--- src/rtl/user_reg_intr_ctrl_pkg.sv ---
// Shared constants for the user register bank: register selects, CTRL bit
// positions and the interrupt handshake state encoding.
package user_reg_pkg;

  // Register select = byte offset [4:2]
  localparam logic [2:0] REG_ID         = 3'd0;  // 0x00
  localparam logic [2:0] REG_SCRATCH    = 3'd1;  // 0x04
  localparam logic [2:0] REG_CTRL       = 3'd2;  // 0x08
  localparam logic [2:0] REG_INT_STATUS = 3'd3;  // 0x0C
  localparam logic [2:0] REG_INT_MASK   = 3'd4;  // 0x10
  localparam logic [2:0] REG_TMR_LOAD   = 3'd5;  // 0x14
  localparam logic [2:0] REG_TMR_COUNT  = 3'd6;  // 0x18
  localparam logic [2:0] REG_USER_CTRL  = 3'd7;  // 0x1C

  localparam int CTRL_TMR_EN     = 0;
  localparam int CTRL_TMR_RELOAD = 1;

  typedef enum logic [1:0] {
    IDLE     = 2'd0,
    REQ      = 2'd1,
    WAIT_CLR = 2'd2
  } intr_state_e;

endpackage

--- src/rtl/user_reg_intr_ctrl_if.sv ---
// User-side register bus and interrupt pair between the PCIe core (master)
// and the register bank (slave).
interface user_reg_intr_ctrl_if;
  // Handshake: wr/rd requests are one-cycle strobes with no backpressure;
  // every rd_req is answered by exactly one rd_ack (data valid) the next
  // cycle. intr_req is a level held until a one-cycle intr_ack is sampled.
  logic [19:0] user_addr_i;
  logic [31:0] user_data_i;
  logic        user_wr_req_i;
  logic        user_rd_req_i;
  logic [31:0] user_data_o;
  logic        user_rd_ack_o;
  logic        user_intr_req_o;
  logic        user_intr_ack_i;

  modport master (
    output user_addr_i, user_data_i, user_wr_req_i, user_rd_req_i, user_intr_ack_i,
    input  user_data_o, user_rd_ack_o, user_intr_req_o
  );

  modport slave (
    input  user_addr_i, user_data_i, user_wr_req_i, user_rd_req_i, user_intr_ack_i,
    output user_data_o, user_rd_ack_o, user_intr_req_o
  );
endinterface

--- src/rtl/user_reg_intr_ctrl_timer.sv ---
// Programmable countdown: load on enable, decrement to zero, then either
// reload or hold at zero while flagging expiry every cycle it sits there enabled.
module user_reg_timer (
  input  logic        clk,
  input  logic        rst,
  input  logic        i_start,
  input  logic        i_en,
  input  logic        i_reload,
  input  logic [31:0] i_load_val,
  output logic [31:0] o_count,
  output logic        o_expire
);

  logic [31:0] r_count;

  assign o_expire = i_en && (r_count == 32'd0);
  assign o_count  = r_count;

  always_ff @(posedge clk or posedge rst) begin
    if (rst) begin
      r_count <= '0;
    end else if (i_start) begin
      r_count <= i_load_val;
    end else if (o_expire) begin
      // Without reload the enable is cleared by the owner and the count rests at 0
      if (i_reload) r_count <= i_load_val;
    end else if (i_en) begin
      r_count <= r_count - 32'd1;
    end
  end

endmodule

--- src/rtl/user_reg_intr_ctrl.sv ---
// User register bank with W1C interrupt status, mask, countdown timer and a
// request/ack interrupt handshake that waits for the source to clear before re-arming.
module user_reg_intr_ctrl
  import user_reg_pkg::*;
#(
  parameter logic [31:0] ID_VALUE = 32'h5057_0001,
  parameter int          NUM_EVT  = 7
) (
  input  logic                 user_clk_i,
  input  logic                 user_reset_i,
  user_reg_intr_ctrl_if.slave  bus,
  input  logic [NUM_EVT-1:0]   evt_i,
  output logic [31:0]          user_ctrl_o,
  output intr_state_e          o_dbg_state
);

  localparam int SW = NUM_EVT + 1;

  logic          w_mapped, w_wr, w_ctrl_wr, w_tmr_start, w_tmr_expire, w_pending;
  logic [2:0]    w_sel;
  logic [31:0]   w_tmr_count, w_rd_mux;
  logic [SW-1:0] w_status_set, w_status_clr;
  logic          w_unused_addr;

  logic [31:0]   r_scratch, r_tmr_load, r_user_ctrl, r_rd_data;
  logic          r_tmr_en, r_tmr_reload, r_rd_ack;
  logic [SW-1:0] r_int_status, r_int_mask;
  intr_state_e   r_state, w_next_state;

  assign w_mapped      = (bus.user_addr_i[19:5] == 15'd0);
  assign w_sel         = bus.user_addr_i[4:2];
  assign w_unused_addr = &{1'b0, bus.user_addr_i[1:0]};
  assign w_wr          = bus.user_wr_req_i && w_mapped;
  assign w_ctrl_wr     = w_wr && (w_sel == REG_CTRL);
  assign w_tmr_start   = w_ctrl_wr && !r_tmr_en && bus.user_data_i[CTRL_TMR_EN];

  user_reg_timer u_timer (
    .clk        (user_clk_i),
    .rst        (user_reset_i),
    .i_start    (w_tmr_start),
    .i_en       (r_tmr_en),
    .i_reload   (r_tmr_reload),
    .i_load_val (r_tmr_load),
    .o_count    (w_tmr_count),
    .o_expire   (w_tmr_expire)
  );

  // Set is OR-ed after the clear so a same-cycle event beats a W1C
  assign w_status_set = {w_tmr_expire, evt_i};
  assign w_status_clr = (w_wr && (w_sel == REG_INT_STATUS)) ? bus.user_data_i[SW-1:0] : '0;
  assign w_pending    = |(r_int_status & r_int_mask);

  always_ff @(posedge user_clk_i or posedge user_reset_i) begin
    if (user_reset_i) begin
      r_scratch    <= '0;
      r_tmr_en     <= 1'b0;
      r_tmr_reload <= 1'b0;
      r_int_status <= '0;
      r_int_mask   <= '0;
      r_tmr_load   <= '0;
      r_user_ctrl  <= '0;
    end else begin
      r_int_status <= (r_int_status & ~w_status_clr) | w_status_set;
      if (w_ctrl_wr) begin
        r_tmr_en     <= bus.user_data_i[CTRL_TMR_EN];
        r_tmr_reload <= bus.user_data_i[CTRL_TMR_RELOAD];
      end else if (w_tmr_expire && !r_tmr_reload) begin
        r_tmr_en <= 1'b0;
      end
      if (w_wr) begin
        case (w_sel)
          REG_SCRATCH:   r_scratch   <= bus.user_data_i;
          REG_INT_MASK:  r_int_mask  <= bus.user_data_i[SW-1:0];
          REG_TMR_LOAD:  r_tmr_load  <= bus.user_data_i;
          REG_USER_CTRL: r_user_ctrl <= bus.user_data_i;
          default: ;
        endcase
      end
    end
  end

  always_comb begin
    w_rd_mux = '0;
    if (w_mapped) begin
      case (w_sel)
        REG_ID:         w_rd_mux = ID_VALUE;
        REG_SCRATCH:    w_rd_mux = r_scratch;
        REG_CTRL:       w_rd_mux = {30'd0, r_tmr_reload, r_tmr_en};
        REG_INT_STATUS: w_rd_mux = 32'(r_int_status);
        REG_INT_MASK:   w_rd_mux = 32'(r_int_mask);
        REG_TMR_LOAD:   w_rd_mux = r_tmr_load;
        REG_TMR_COUNT:  w_rd_mux = w_tmr_count;
        REG_USER_CTRL:  w_rd_mux = r_user_ctrl;
        default:        w_rd_mux = '0;
      endcase
    end
  end

  // Read data is captured from pre-write state, so a same-cycle write is not seen
  always_ff @(posedge user_clk_i or posedge user_reset_i) begin
    if (user_reset_i) begin
      r_rd_ack  <= 1'b0;
      r_rd_data <= '0;
    end else begin
      r_rd_ack <= bus.user_rd_req_i;
      if (bus.user_rd_req_i) r_rd_data <= w_rd_mux;
    end
  end

  always_ff @(posedge user_clk_i or posedge user_reset_i) begin
    if (user_reset_i) r_state <= IDLE;
    else              r_state <= w_next_state;
  end

  always_comb begin
    w_next_state = r_state;
    case (r_state)
      IDLE:     if (w_pending)           w_next_state = REQ;
      REQ:      if (bus.user_intr_ack_i) w_next_state = WAIT_CLR;
      WAIT_CLR: if (!w_pending)          w_next_state = IDLE;
      default:                           w_next_state = IDLE;
    endcase
  end

  assign bus.user_data_o     = r_rd_data;
  assign bus.user_rd_ack_o   = r_rd_ack;
  assign bus.user_intr_req_o = (r_state == REQ);
  assign user_ctrl_o         = r_user_ctrl;
  assign o_dbg_state         = r_state;

endmodule

--- src/flat_wrapper.sv ---
// flat-port wrapper written by rule: the top's interface ports become plain ports
module user_reg_intr_ctrl_flat import user_reg_pkg::*;
#(
  parameter logic [31:0] ID_VALUE = 32'h5057_0001,
  parameter int          NUM_EVT  = 7
)
  (user_clk_i, user_reset_i, evt_i, user_ctrl_o, o_dbg_state, bus_user_addr_i, bus_user_data_i, bus_user_wr_req_i, bus_user_rd_req_i, bus_user_intr_ack_i, bus_user_data_o, bus_user_rd_ack_o, bus_user_intr_req_o);
  user_reg_intr_ctrl_if bus_i ();
  input  logic user_clk_i;
  input  logic user_reset_i;
  input  logic [NUM_EVT-1:0] evt_i;
  output logic [31:0] user_ctrl_o;
  output intr_state_e o_dbg_state;
  input wire logic [$bits(bus_i.user_addr_i)-1:0] bus_user_addr_i;
  input wire logic [$bits(bus_i.user_data_i)-1:0] bus_user_data_i;
  input wire logic [$bits(bus_i.user_wr_req_i)-1:0] bus_user_wr_req_i;
  input wire logic [$bits(bus_i.user_rd_req_i)-1:0] bus_user_rd_req_i;
  input wire logic [$bits(bus_i.user_intr_ack_i)-1:0] bus_user_intr_ack_i;
  output wire logic [$bits(bus_i.user_data_o)-1:0] bus_user_data_o;
  output wire logic [$bits(bus_i.user_rd_ack_o)-1:0] bus_user_rd_ack_o;
  output wire logic [$bits(bus_i.user_intr_req_o)-1:0] bus_user_intr_req_o;
  assign bus_i.user_addr_i = bus_user_addr_i;
  assign bus_i.user_data_i = bus_user_data_i;
  assign bus_i.user_wr_req_i = bus_user_wr_req_i;
  assign bus_i.user_rd_req_i = bus_user_rd_req_i;
  assign bus_i.user_intr_ack_i = bus_user_intr_ack_i;
  assign bus_user_data_o = bus_i.user_data_o;
  assign bus_user_rd_ack_o = bus_i.user_rd_ack_o;
  assign bus_user_intr_req_o = bus_i.user_intr_req_o;
  user_reg_intr_ctrl #(.ID_VALUE(ID_VALUE), .NUM_EVT(NUM_EVT)) u_core (.user_clk_i(user_clk_i), .user_reset_i(user_reset_i), .bus(bus_i), .evt_i(evt_i), .user_ctrl_o(user_ctrl_o), .o_dbg_state(o_dbg_state));
endmodule
--- config.mk ---
export PLATFORM = ihp-sg13g2
export DESIGN_NAME = user_reg_intr_ctrl_flat
export DESIGN_NICKNAME = d
export VERILOG_FILES = /design/src/rtl/user_reg_intr_ctrl_pkg.sv /design/src/rtl/user_reg_intr_ctrl_if.sv /design/src/rtl/user_reg_intr_ctrl_timer.sv /design/src/rtl/user_reg_intr_ctrl.sv /design/src/flat_wrapper.sv
export SDC_FILE = /design/constraint.sdc
export NUM_CORES = 1
export LEC_CHECK = 0
export BUFFER_PORTS_ARGS = -buffer_cell sg13g2_buf_4
export CAP_MARGIN = 20
export CORE_MARGIN = 30
export CORE_UTILIZATION = 40
export DETAILED_ROUTE_END_ITERATION = 16
export HOLD_SLACK_MARGIN = 0.08
export MAX_ROUTING_LAYER = Metal4
export PLACE_DENSITY = 0.56
export SYNTH_ARGS = -nofsm -noshare
export SYNTH_HDL_FRONTEND = slang
export SYNTH_SLANG_ARGS = --single-unit
--- constraint.sdc ---
create_clock -name user_clk_i -period 8.17 [get_ports user_clk_i]
set_input_delay 0 -clock user_clk_i [delete_from_list [all_inputs] [get_ports user_clk_i]]
set_output_delay 0 -clock user_clk_i [all_outputs]
set_load 0.01 [all_outputs]
==> metrics, run 1 <==
status finished, violations left; failing checks max-fanout violations; via/cell ratio 6.260; fin nets 1,194; Post-CTS Setup Inserts 0; min Tclk post-route 2.596 ns; Critical Path, Cell by Cell dlygate4sd3_1 > buf_4 > or4_1 > dlygate4sd3_1 > nor4_2 > nand3_1 > nor2b_1 > buf_1 > buf_1 > mux2_1; Metal4 Resource Use GR 0.03119%; critical path data arrival time 2.86 ns; cell area after layout 20,830 sq um; hold buffer count at CTS 60; port bufs 129; highest clock rate 385.2 MHz; Max clock buf depth 3; worst skew pair latency 0.39 ns; Final period util 31.77%; GPL Wtd Cong 0.6844; Post-CTS Resized 0; xor/xnor share of the synthesized area 0%; Synth top area share 54.19%; Avg Synthesized Cell Area 18.83 sq um; setup_tns 0 ns; clk slew on worst S/H paths 0.03 ns; DIE HEIGHT 262.3 um; post-synthesis mux area share 14.44%; final WL 37,080 um; Finished Layout Cells 1,139; Critical Path Source Type input port; worst slew pin tran 0.5178 ns; Syn Std Cell Area 16,370 sq um; Slew Viols, Final 0; CP peak stage delay 0.48 ns; diode count 0; compound-cell area share of the yosys netlist 13.68%; CTS tree built; peak supply drop 0.005324 V; RSZ-0062 raised after global routing no; Slowest-stage cell, CP nor2b_1; most frequent cells in the layout dfrbpq_1 (181), buf_4 (129), mux2_1 (126), buf_1 (95), o21ai_1 (91); CTS H-tree lvls 5; Power Density 103.0 nW/um^2; Yosys cell types 31; dpl cell area 18,270 sq um; core area 40,390 sq um; Fillers 2,252; Crit Path Class in2reg; largest net degree at the start of global routing 17; root buf cell buf_8; largest area contributor in the netlist dfrbpq_1; cell count after placement 1,018; largest cells by area after synthesis dfrbpq_1 (54%), mux2_1 (14%), o21ai_1 (5.0%); worst hold path type in2reg; DRT Pass-1 Iters 5; critical path's top delay family buffers and inverters; die area 68,790 sq um; width of the chip 262.3 um; Ports 132; tap cells 0; Metal3 usage 12.82%; total gr overflow 0; vias in the first global route 7,802; Seq. cell area 8867 sq um; Relative slew margins 79.35%; busiest layer in global routing Metal2; Post-Syn Instances 869; Total GRT Usage 9.837%; drt drc 0; skew final 0.03162 ns; CTS sink cnt 181; number of setup violations in the final report 0; first-iteration detailed-routing DRC count 269; Reg-to-Reg Start u_core.u_timer.o_count[14]; Worst Path Max Fanout 8; initial antenna violation count 0; Cell Rows 53; final number of hold-violating endpoints 0; Max-Cap Viols 0; P&R area growth vs syn 27.26%; max-fanout violation count 1; WP buf/inv 5; number of buffers created by CTS 49; crit path capture type flip-flop; first-pass GRT wire length 56,410 um; DR vias 7,130; #FFs+latches synth 181; Leakage 1376 nW; Simple-Gate Fraction of Synth Area 12.66%; hpwl dp 28,500 um; Syn Nets 933; Hold Startpoint bus_user_rd_req_i; Routed Antenna Nets 0; wire length per cell 32.55 um; Metal2 usage 15.86%; area of the multi-input gates 6675 sq um; share of cells above drive strength 1 16.07%; largest family of logic cells by synthesized area multiplexers; register area share after synthesis 54.19%; most common cell after layout, fill and taps aside dfrbpq_1; Yosys warnings 1; Req. time, crit path 8.44 ns; Worst Setup SP bus_user_addr_i[5]; initial core utilization 40.52%
==> logic make-up after synthesis <==
group,Yosys count
buffers and inverters,105
AOI/OAI and AO/OA,226
muxes,128
and+or+nand+nor,229
DFF,181
==> synthesized netlist by cell type (all sizes together) <==
library cell	n
nor4	7
a22oi	54
or4	5
nand4	8
nor2b	24
nand3	22
buf	75
a21oi	59
dfrbpq	181
nor2	36
a21o	18
mux4	2
nor3	13
or3	3
a221oi	4
mux2	126
and2	4
nand2	43
or2	3
nand2b	52
nand3b	3
o21ai	91
and3	4
and4	2
inv	30
==> power breakdown <==
part	internal, mW	switching (mW)	total [mW]
Clock	0.586	0.285	0.871
Sequential	1.19	0.000373	1.19
Combinational	0.0398	0.0402	0.0802
Total	1.82	0.325	2.14
==> path summary, 6_finish.rpt <==
kind	endpoint	slack, ns	depth (start not counted)
setup / recovery	u_core.r_tmr_load[16]	5.57	10
hold / removal	u_core.bus.user_rd_ack_o	0.12	2
setup reg to reg	u_core.u_timer.o_count[26]	6.03	8
hold reg to reg	u_core.bus.user_data_o[9]	0.29	2
max in group asynchronous	u_core.u_timer.o_count[20]	6.69	8
min in group asynchronous	u_core.o_dbg_state[0]	0.31	3
==> registers in the layout (all words and copies together) (netlist names), 2 cells and up <==
register / cells
u_core.r_scratch: 32
u_core.r_int_mask: 8
u_core.u_timer.o_count: 32
u_core.bus.user_data_o: 32
u_core.r_tmr_load: 32
u_core.r_int_status: 8
u_core.user_ctrl_o: 32
u_core.o_dbg_state: 2
==> layer usage <==
metal	wire length, um	up-vias
Metal1	-	3755
Metal2	18120	3276
Metal3	18330	99
Metal4	636	0
Metal5	0	-
==> metrics by stage <==
step | util (%) | setup WS [ns] | hold slack, ns | total power [mW]
6_report | 51.57 | 5.574 | 0.1242 | 2.144
5_1_grt | 51.57 | 5.431 | 0.08408 | 2.203
4_1_cts | 51.53 | 5.548 | 0.1026 | 2.153
3_5_place_dp | 45.23 | 5.828 | 0.1299 | 1.269
3_3_place_gp | 45.23 | 5.819 | 0.1281 | 1.269
2_1_floorplan | - | 4.889 | 0.03223 | 1.243
==> cell type report <==
class | count | share of cell area, %
repair buffers | 285 | 17.08
clock buffers | 49 | 7.222
inverters | 30 | 0.7840
flip-flops and latches | 181 | 42.57
multi-input cells | 583 | 32.05
clock inverters | 11 | 0.2875
Note: power is estimated with default switching activity, not from simulation.
==> inputs of run 2 (changes only) <==
--- a/config.mk
+++ b/config.mk
@@ -5,6 +5,7 @@
 export SDC_FILE = /design/constraint.sdc
 export NUM_CORES = 1
 export LEC_CHECK = 0
+export ABC_AREA = 1
 export BUFFER_PORTS_ARGS = -buffer_cell sg13g2_buf_4
 export CAP_MARGIN = 20
 export CORE_MARGIN = 30
==> constraint.sdc (replaced) <==
create_clock -name user_clk_i -period 2.66 [get_ports user_clk_i]
set_input_delay 0 -clock user_clk_i [delete_from_list [all_inputs] [get_ports user_clk_i]]
set_output_delay 0 -clock user_clk_i [all_outputs]
set_load 0.01 [all_outputs]
==> metrics, run 2 <==
status finished, violations left; failing checks max-fanout violations; Flop pwr share 55.7% (about the same); Yosys warnings 1 (unchanged); drt drc 0 (unchanged); most common cell after layout, fill and taps aside nand2_1; crit path capture type flip-flop; total gr overflow 0 (unchanged); P&R area growth vs syn 27.53%; core area 40,680 sq um (+0.71%); Metal3 WL 17,190 um (-6.2%); Syn Std Cell Area 16,590 sq um (+1.4%); width of the chip 263.6 um (+0.52%); ys flop type dfrbpq_1; Total GRT Usage 10.24% (+0.40 points); largest area contributor in the netlist dfrbpq_1; WL Metal2 21,290 um (+18%); synth cell count leaders nand2_1 (212), dfrbpq_1 (181), o21ai_1 (148); Ports 132 (unchanged); #FFs+latches synth 181 (unchanged); Highest Signal Layer Metal4; clk slew on worst S/H paths 0.03 ns (about the same); DR vias 7,942 (+11%); dpl cell area 18,550 sq um (+1.5%); highest clock rate 408.6 MHz; DRT Pass-1 Iters 5 (unchanged); Crit Path Class in2reg; root buf cell buf_8; Routed Antenna Nets 0 (unchanged); number of buffers created by CTS 49 (unchanged); DIE HEIGHT 263.6 um (+0.52%); cell area after layout 21,150 sq um (+1.6%); number of setup violations in the final report 0 (unchanged); Power Density 310.5 nW/um^2 (+200%); Metal4 WL 666 um (+4.7%); compound-cell area share of the yosys netlist 14.05% (+0.37 points); Avg Synthesized Cell Area 16.14 sq um (-14%); Final period util 92.01%; Slew Viols, Final 0 (unchanged); setup_tns 0 ns (unchanged); first-iteration detailed-routing DRC count 380 (+41%); sw frac 15.24% (+0.071 points); worst skew pair latency 0.37 ns (-0.02 ns); most used cell, CP dlygate4sd3_1; RSZ-0062 raised after global routing no; Critical Path Source Type input port; Comb power frac 3.6% (about the same); Relative slew margins 63.85% (-16 points); final WL 39,150 um (+5.6%); vias in the first global route 8,265 (+5.9%); hpwl dp 30,140 um (+5.7%); min Tclk post-route 2.448 ns; initial core utilization 40.78% (+0.26 points); critical path data arrival time 2.70 ns (-0.16 ns); share of cells above drive strength 1 19.95% (+3.9 points); Post-Syn Instances 1,028 (+18%); Req. time, crit path 2.92 ns (-5.52 ns); worst hold path type in2reg; Syn Nets 1,092 (+17%); port bufs 129 (unchanged); critical path's top delay family buffers and inverters; Slowest-stage cell, CP dlygate4sd3_1; CTS tree built; skew final 0.003429 ns (-0.02819 ns); Yosys cell types 30 (-3.2%); diode count 0 (unchanged); GPL Wtd Cong 0.6193 (-9.5%); max-fanout violation count 1 (unchanged); most numerous cell in the Yosys netlist nand2_1; Cell Rows 53 (unchanged); Worst Path Max Fanout 6 (-2); CTS H-tree lvls 5 (unchanged); initial antenna violation count 0 (unchanged); NetSw 1.001 mW (+210%); tap cells 0 (unchanged); Synth top area share 53.46% (-0.73 points); final number of hold-violating endpoints 0 (unchanged); worst slew pin tran 0.9065 ns (+0.3887 ns); Max clock buf depth 3 (unchanged); CP peak stage delay 0.43 ns (-0.05 ns); most frequent cells in the layout nand2_1 (212), dfrbpq_1 (181), o21ai_1 (148), buf_4 (133), buf_1 (106); fin nets 1,388 (+16%); Leakage 1360 nW (-1.2%); Simple-Gate Fraction of Synth Area 23.31% (+11 points); Critical Path, Cell by Cell dlygate4sd3_1 > buf_4 > nor4_1 > dlygate4sd3_1 > nand4_1 > dlygate4sd3_1 > nor2b_2 > nand2_1 > inv_1 > nand2_1 > dlygate4sd3_1 > o21ai_1 > dlygate4sd3_1; first-pass GRT wire length 59,080 um (+4.7%); register area share after synthesis 53.46% (-0.73 points); largest cells by area after synthesis dfrbpq_1 (53%), nand2_1 (9.3%), o21ai_1 (8.1%); peak supply drop 0.004262 V (-20%); wire length per cell 29.37 um (-9.8%); xor/xnor share of the synthesized area 1.488% (+1.5 points); WP buf/inv 7 (+2); largest net degree at the start of global routing 17 (unchanged); die area 69,500 sq um (+1.0%); Cell Int Power 5.566 mW (+210%); via/cell ratio 5.958 (-4.8%); Clk network pwr share 40.7% (about the same); post-synthesis mux area share 0% (-14 points); largest family of logic cells by synthesized area simple AND/OR/NAND/NOR gates; Max-Cap Viols 0 (unchanged); CTS sink cnt 181 (unchanged)
-- run 2: cell types whose count changed after synthesis, sizes merged, moves of 11 or more --
cell / change
inv: +51
nand2: +233
nand3: +44
xnor2: +11
o21ai: +57
a21oi: -42
a221oi: +16
mux2: -126
a22oi: -25
nand2b: -27
nor2b: -13
-- run 2: layout make-up --
| class | instances | area (sq um) |
|---|---|---|
| inverter | 81 | 471.7 |
| clock buffer | 49 | 1504 |
| sequential | 181 | 8867 |
| timing repair buffer | 311 | 3803 |
| fill | 2342 | 19520 |
| clock inverter | 11 | 59.88 |
| multi-input combinational | 700 | 6448 |
-- run 2: layer usage --
metal,GRT usage (%),up-vias
Metal1,-,4178
Metal2,18.29,3652
Metal3,11.81,112
Metal4,0.2052,0
Metal5,-,-
-- run 2: worst paths after layout --
| check | end | depth (start not counted) | slack (ns) | from |
|---|---|---|---|---|
| worst min-delay path | u_core.bus.user_data_o[0] | 3 | 0.15 | bus_user_rd_req_i |
| max in group asynchronous | u_core.bus.user_data_o[2] | 6 | 1.48 | user_reset_i |
| worst max register to register | u_core.u_timer.o_count[16] | 15 | 0.21 | u_core.u_timer.o_count[0] |
| worst max-delay path | u_core.r_tmr_en | 13 | 0.21 | bus_user_addr_i[8] |
| worst min register to register | u_core.bus.user_data_o[23] | 2 | 0.29 | u_core.bus.user_data_o[23] |
| min in group asynchronous | u_core.user_ctrl_o[12] | 3 | 0.31 | user_reset_i |
-- run 2: power groups by stage --
stage               clock [mW]  sequential, mW  combinational (mW)
floorplan                    0            3.70              0.0795
finish                    2.67            3.66               0.238
global placement             0            3.69               0.193
global route              2.82            3.65               0.260
detailed placement           0            3.69               0.194
CTS                       2.70            3.66               0.241
-- run 2: stage by stage --
| stage | setup WS [ns] | hold slack (ns) | std cells | utilization [%] | total power, mW |
|---|---|---|---|---|---|
| 2_1_floorplan | 0.5406 | 0.03223 | 1028 | - | 3.778 |
| 3_3_place_gp | 0.3226 | 0.1011 | 1208 | 45.59 | 3.881 |
| 3_5_place_dp | 0.2690 | 0.1008 | 1208 | 45.59 | 3.882 |
| 4_1_cts | 0.1351 | 0.1221 | 1330 | 51.92 | 6.595 |
| 5_1_grt | 0.007734 | 0.1142 | 1333 | 52.01 | 6.730 |
| 6_report | 0.2125 | 0.1470 | 1333 | 52.01 | 6.569 |
-- run 2: logic make-up (layout without fill, tap and decap cells) --
logic type / after synthesis / count (layout)
AND/OR/NAND/NOR: 451 / 451
buffers and inverters: 147 / 452
XOR/XNOR: 17 / 17
flip-flops: 181 / 181
AO/OA/AOI/OAI: 232 / 232
-- run 2: repair_timing --
item / in CTS / in global routing
hold endpoints to repair: 125 / 0
hold buffers: 62 / 0
endpoints found under the setup margin: 0 / 31
setup buffers: 0 / 3
gates resized for setup: 0 / 1
-- run 2: worst reg2reg max path: stages (launching register included) --
cell and delay (ns):
dfrbpq_1 0.23, nor2_2 0.11, nand4_1 0.21, nor3_2 0.20, nand4_1 0.21, nor3_2 0.15
nand3_1 0.14, nor3_2 0.13, nand3_1 0.23, nor3_2 0.16, nor2b_2 0.12, buf_4 0.13
inv_16 0.03, buf_2 0.14, nand2_2 0.07, nand2_2 0.04
==> inputs of run 3 (changes only) <==
--- a/config.mk
+++ b/config.mk
@@ -14,6 +14,7 @@
 export HOLD_SLACK_MARGIN = 0.08
 export MAX_ROUTING_LAYER = Metal4
 export PLACE_DENSITY = 0.56
+export SETUP_SLACK_MARGIN = 0.5
 export SYNTH_ARGS = -nofsm -noshare
 export SYNTH_HDL_FRONTEND = slang
 export SYNTH_SLANG_ARGS = --single-unit
==> metrics, run 3 (synthesis gave the netlist of run 2 again) <==
status finished, violations left; failing checks max-fanout violations; crit path capture type flip-flop; Cell Rows 53 (unchanged); fin nets 1,419 (+2.2%); drt drc 0 (unchanged); RSZ-0062 raised after global routing yes; initial core utilization 40.78% (unchanged); final WL 39,650 um (+1.3%); skew final 0.003563 ns (+0.0001340 ns); WL Metal2 21,520 um (+1.1%); core area 40,680 sq um (unchanged); DR vias 8,071 (+1.6%); share of cells above drive strength 1 21.04% (+1.1 points); Reg-to-Reg Start u_core.u_timer.o_count[1]; worst hold endpoint u_core.r_tmr_reload; initial antenna violation count 0 (unchanged); worst skew pair latency 0.37 ns (about the same); Max-Cap Viols 0 (unchanged); Ports 132 (unchanged); first-iteration detailed-routing DRC count 380 (unchanged); DRT Pass-1 Iters 4 (-1); via/cell ratio 5.917 (-0.69%); diode count 0 (unchanged); max-fanout violation count 1 (unchanged); tap cells 0 (unchanged); min Tclk post-route 2.104 ns (-0.3436 ns); port bufs 129 (unchanged); Reg2Reg Setup Slack 0.56 ns (+0.34 ns); first-pass GRT wire length 59,520 um (+0.74%); Routed Antenna Nets 0 (unchanged); P&R area growth vs syn 30.63%; Metal3 WL 17,280 um (+0.51%); Crit Path Class reg2reg; Req. time, crit path 2.92 ns (about the same); DIE HEIGHT 263.6 um (unchanged); WHS 0.1034 ns (-0.04365 ns); number of buffers created by CTS 49 (unchanged); CTS H-tree lvls 5 (unchanged); GPL Wtd Cong 0.6193 (unchanged); setup_tns 0 ns (unchanged); Hold Startpoint bus_user_addr_i[16]; root buf cell buf_8; Power Density 303.1 nW/um^2 (-2.4%); Hold Path Cell Cnt 7 (+4); Max clock buf depth 3 (unchanged); CTS tree built; hpwl dp 30,140 um (unchanged); worst hold path type in2reg; Metal4 WL 850 um (+28%); Overall Power 6.567 mW (about the same); worst slew pin tran 0.9131 ns (+0.006601 ns); wire length per cell 29.07 um (-1.0%); Total GRT Usage 10.29% (+0.053 points); Leakage 1339 nW (-1.5%); CTS sink cnt 181 (unchanged); highest clock rate 475.3 MHz (+16%); critical path data arrival time 2.37 ns (-0.33 ns); vias in the first global route 8,335 (+0.85%); r2r endpoint u_core.u_timer.o_count[13]; reg2reg path depth 21 (+6); Relative slew margins 63.58% (-0.26 points); number of setup violations in the final report 0 (unchanged); Final period util 79.09% (-13 points); Critical Path Source Type flip-flop; Worst Path Max Fanout 4 (-2); Slew Viols, Final 0 (unchanged); most frequent cells in the layout nand2_1 (209), dfrbpq_1 (178), o21ai_1 (148), buf_4 (134), buf_1 (122); width of the chip 263.6 um (unchanged); most common cell after layout, fill and taps aside nand2_1; clk slew on worst S/H paths 0.03 ns (about the same); largest net degree at the start of global routing 17 (unchanged); peak supply drop 0.007122 V (+67%); total gr overflow 0 (unchanged); final number of hold-violating endpoints 0 (unchanged); die area 69,500 sq um (unchanged)
## run 3: stage by stage
step                      area, sq um  util [%]  setup WS (ns)  instances
final                           21670     53.27         0.5561       1364
after global routing            21670     53.27         0.3910       1364
after CTS                       21280     52.30         0.5214       1350
after detailed placement        18550     45.59         0.2690       1208
after global placement          18550     45.59         0.3226       1208
after floorplan                 16590         -         0.5406       1028
## run 3: how the worst max path moves through the flow
stage	startpoint	endpoint	slack, ns	depth (start not counted)
after CTS	u_core.u_timer.o_count[0]	u_core.u_timer.o_count[26]	0.52	15
after detailed placement	u_core.u_timer.o_count[0]	u_core.u_timer.o_count[25]	0.27	13
after global placement	u_core.u_timer.o_count[0]	u_core.u_timer.o_count[25]	0.32	13
after global routing	u_core.u_timer.o_count[0]	u_core.u_timer.o_count[26]	0.39	15
after floorplan	u_core.u_timer.o_count[1]	u_core.u_timer.o_count[5]	0.54	17
final	u_core.u_timer.o_count[1]	u_core.u_timer.o_count[13]	0.56	21
## run 3: final cells by class
class	count	area (sq um)
Fill cell	2312	19010
Sequential cell	181	8872
Multi-Input combinational cell	700	6467
Timing Repair Buffer	342	4293
Clock buffer	49	1504
Inverter	81	471.7
Clock inverter	11	59.88
## run 3: critical path, cell delays in order, from the launching register on
cell and delay, ns:
dfrbpq_2 0.21, nor2_2 0.09, nand4_1 0.17, nor3_2 0.14, nand4_1 0.18, buf_1 0.11
buf_1 0.06, buf_1 0.06, buf_1 0.06, buf_1 0.06, buf_1 0.07, buf_1 0.07
buf_1 0.06, buf_1 0.06, buf_1 0.06, buf_1 0.06, buf_2 0.08, o21ai_1 0.09
nor2b_2 0.12, nand3_1 0.08, nand3_1 0.06, nand2_2 0.04
## run 3: what timing repair did
item / 4_1_cts / 5_1_grt
pin swaps: 4 / 22
hold buffers: 61 / 3
gates resized for setup: 0 / 39
endpoints found under the setup margin: 32 / 52
setup buffers: 21 / 11
hold endpoints to repair: 125 / 1
## run 3: report_power, final
part,internal (mW),switching (mW)
clock,1.80,0.874
combinational,0.120,0.119
sequential,3.65,0.00538
## run 3: per-layer routing
layer	track usage [%]	vias up	share of wire [%]
Metal5	-	-	0
Metal4	0.1679	0	2.1
Metal3	11.79	98	44
Metal2	18.52	3731	54
Metal1	-	4242	-
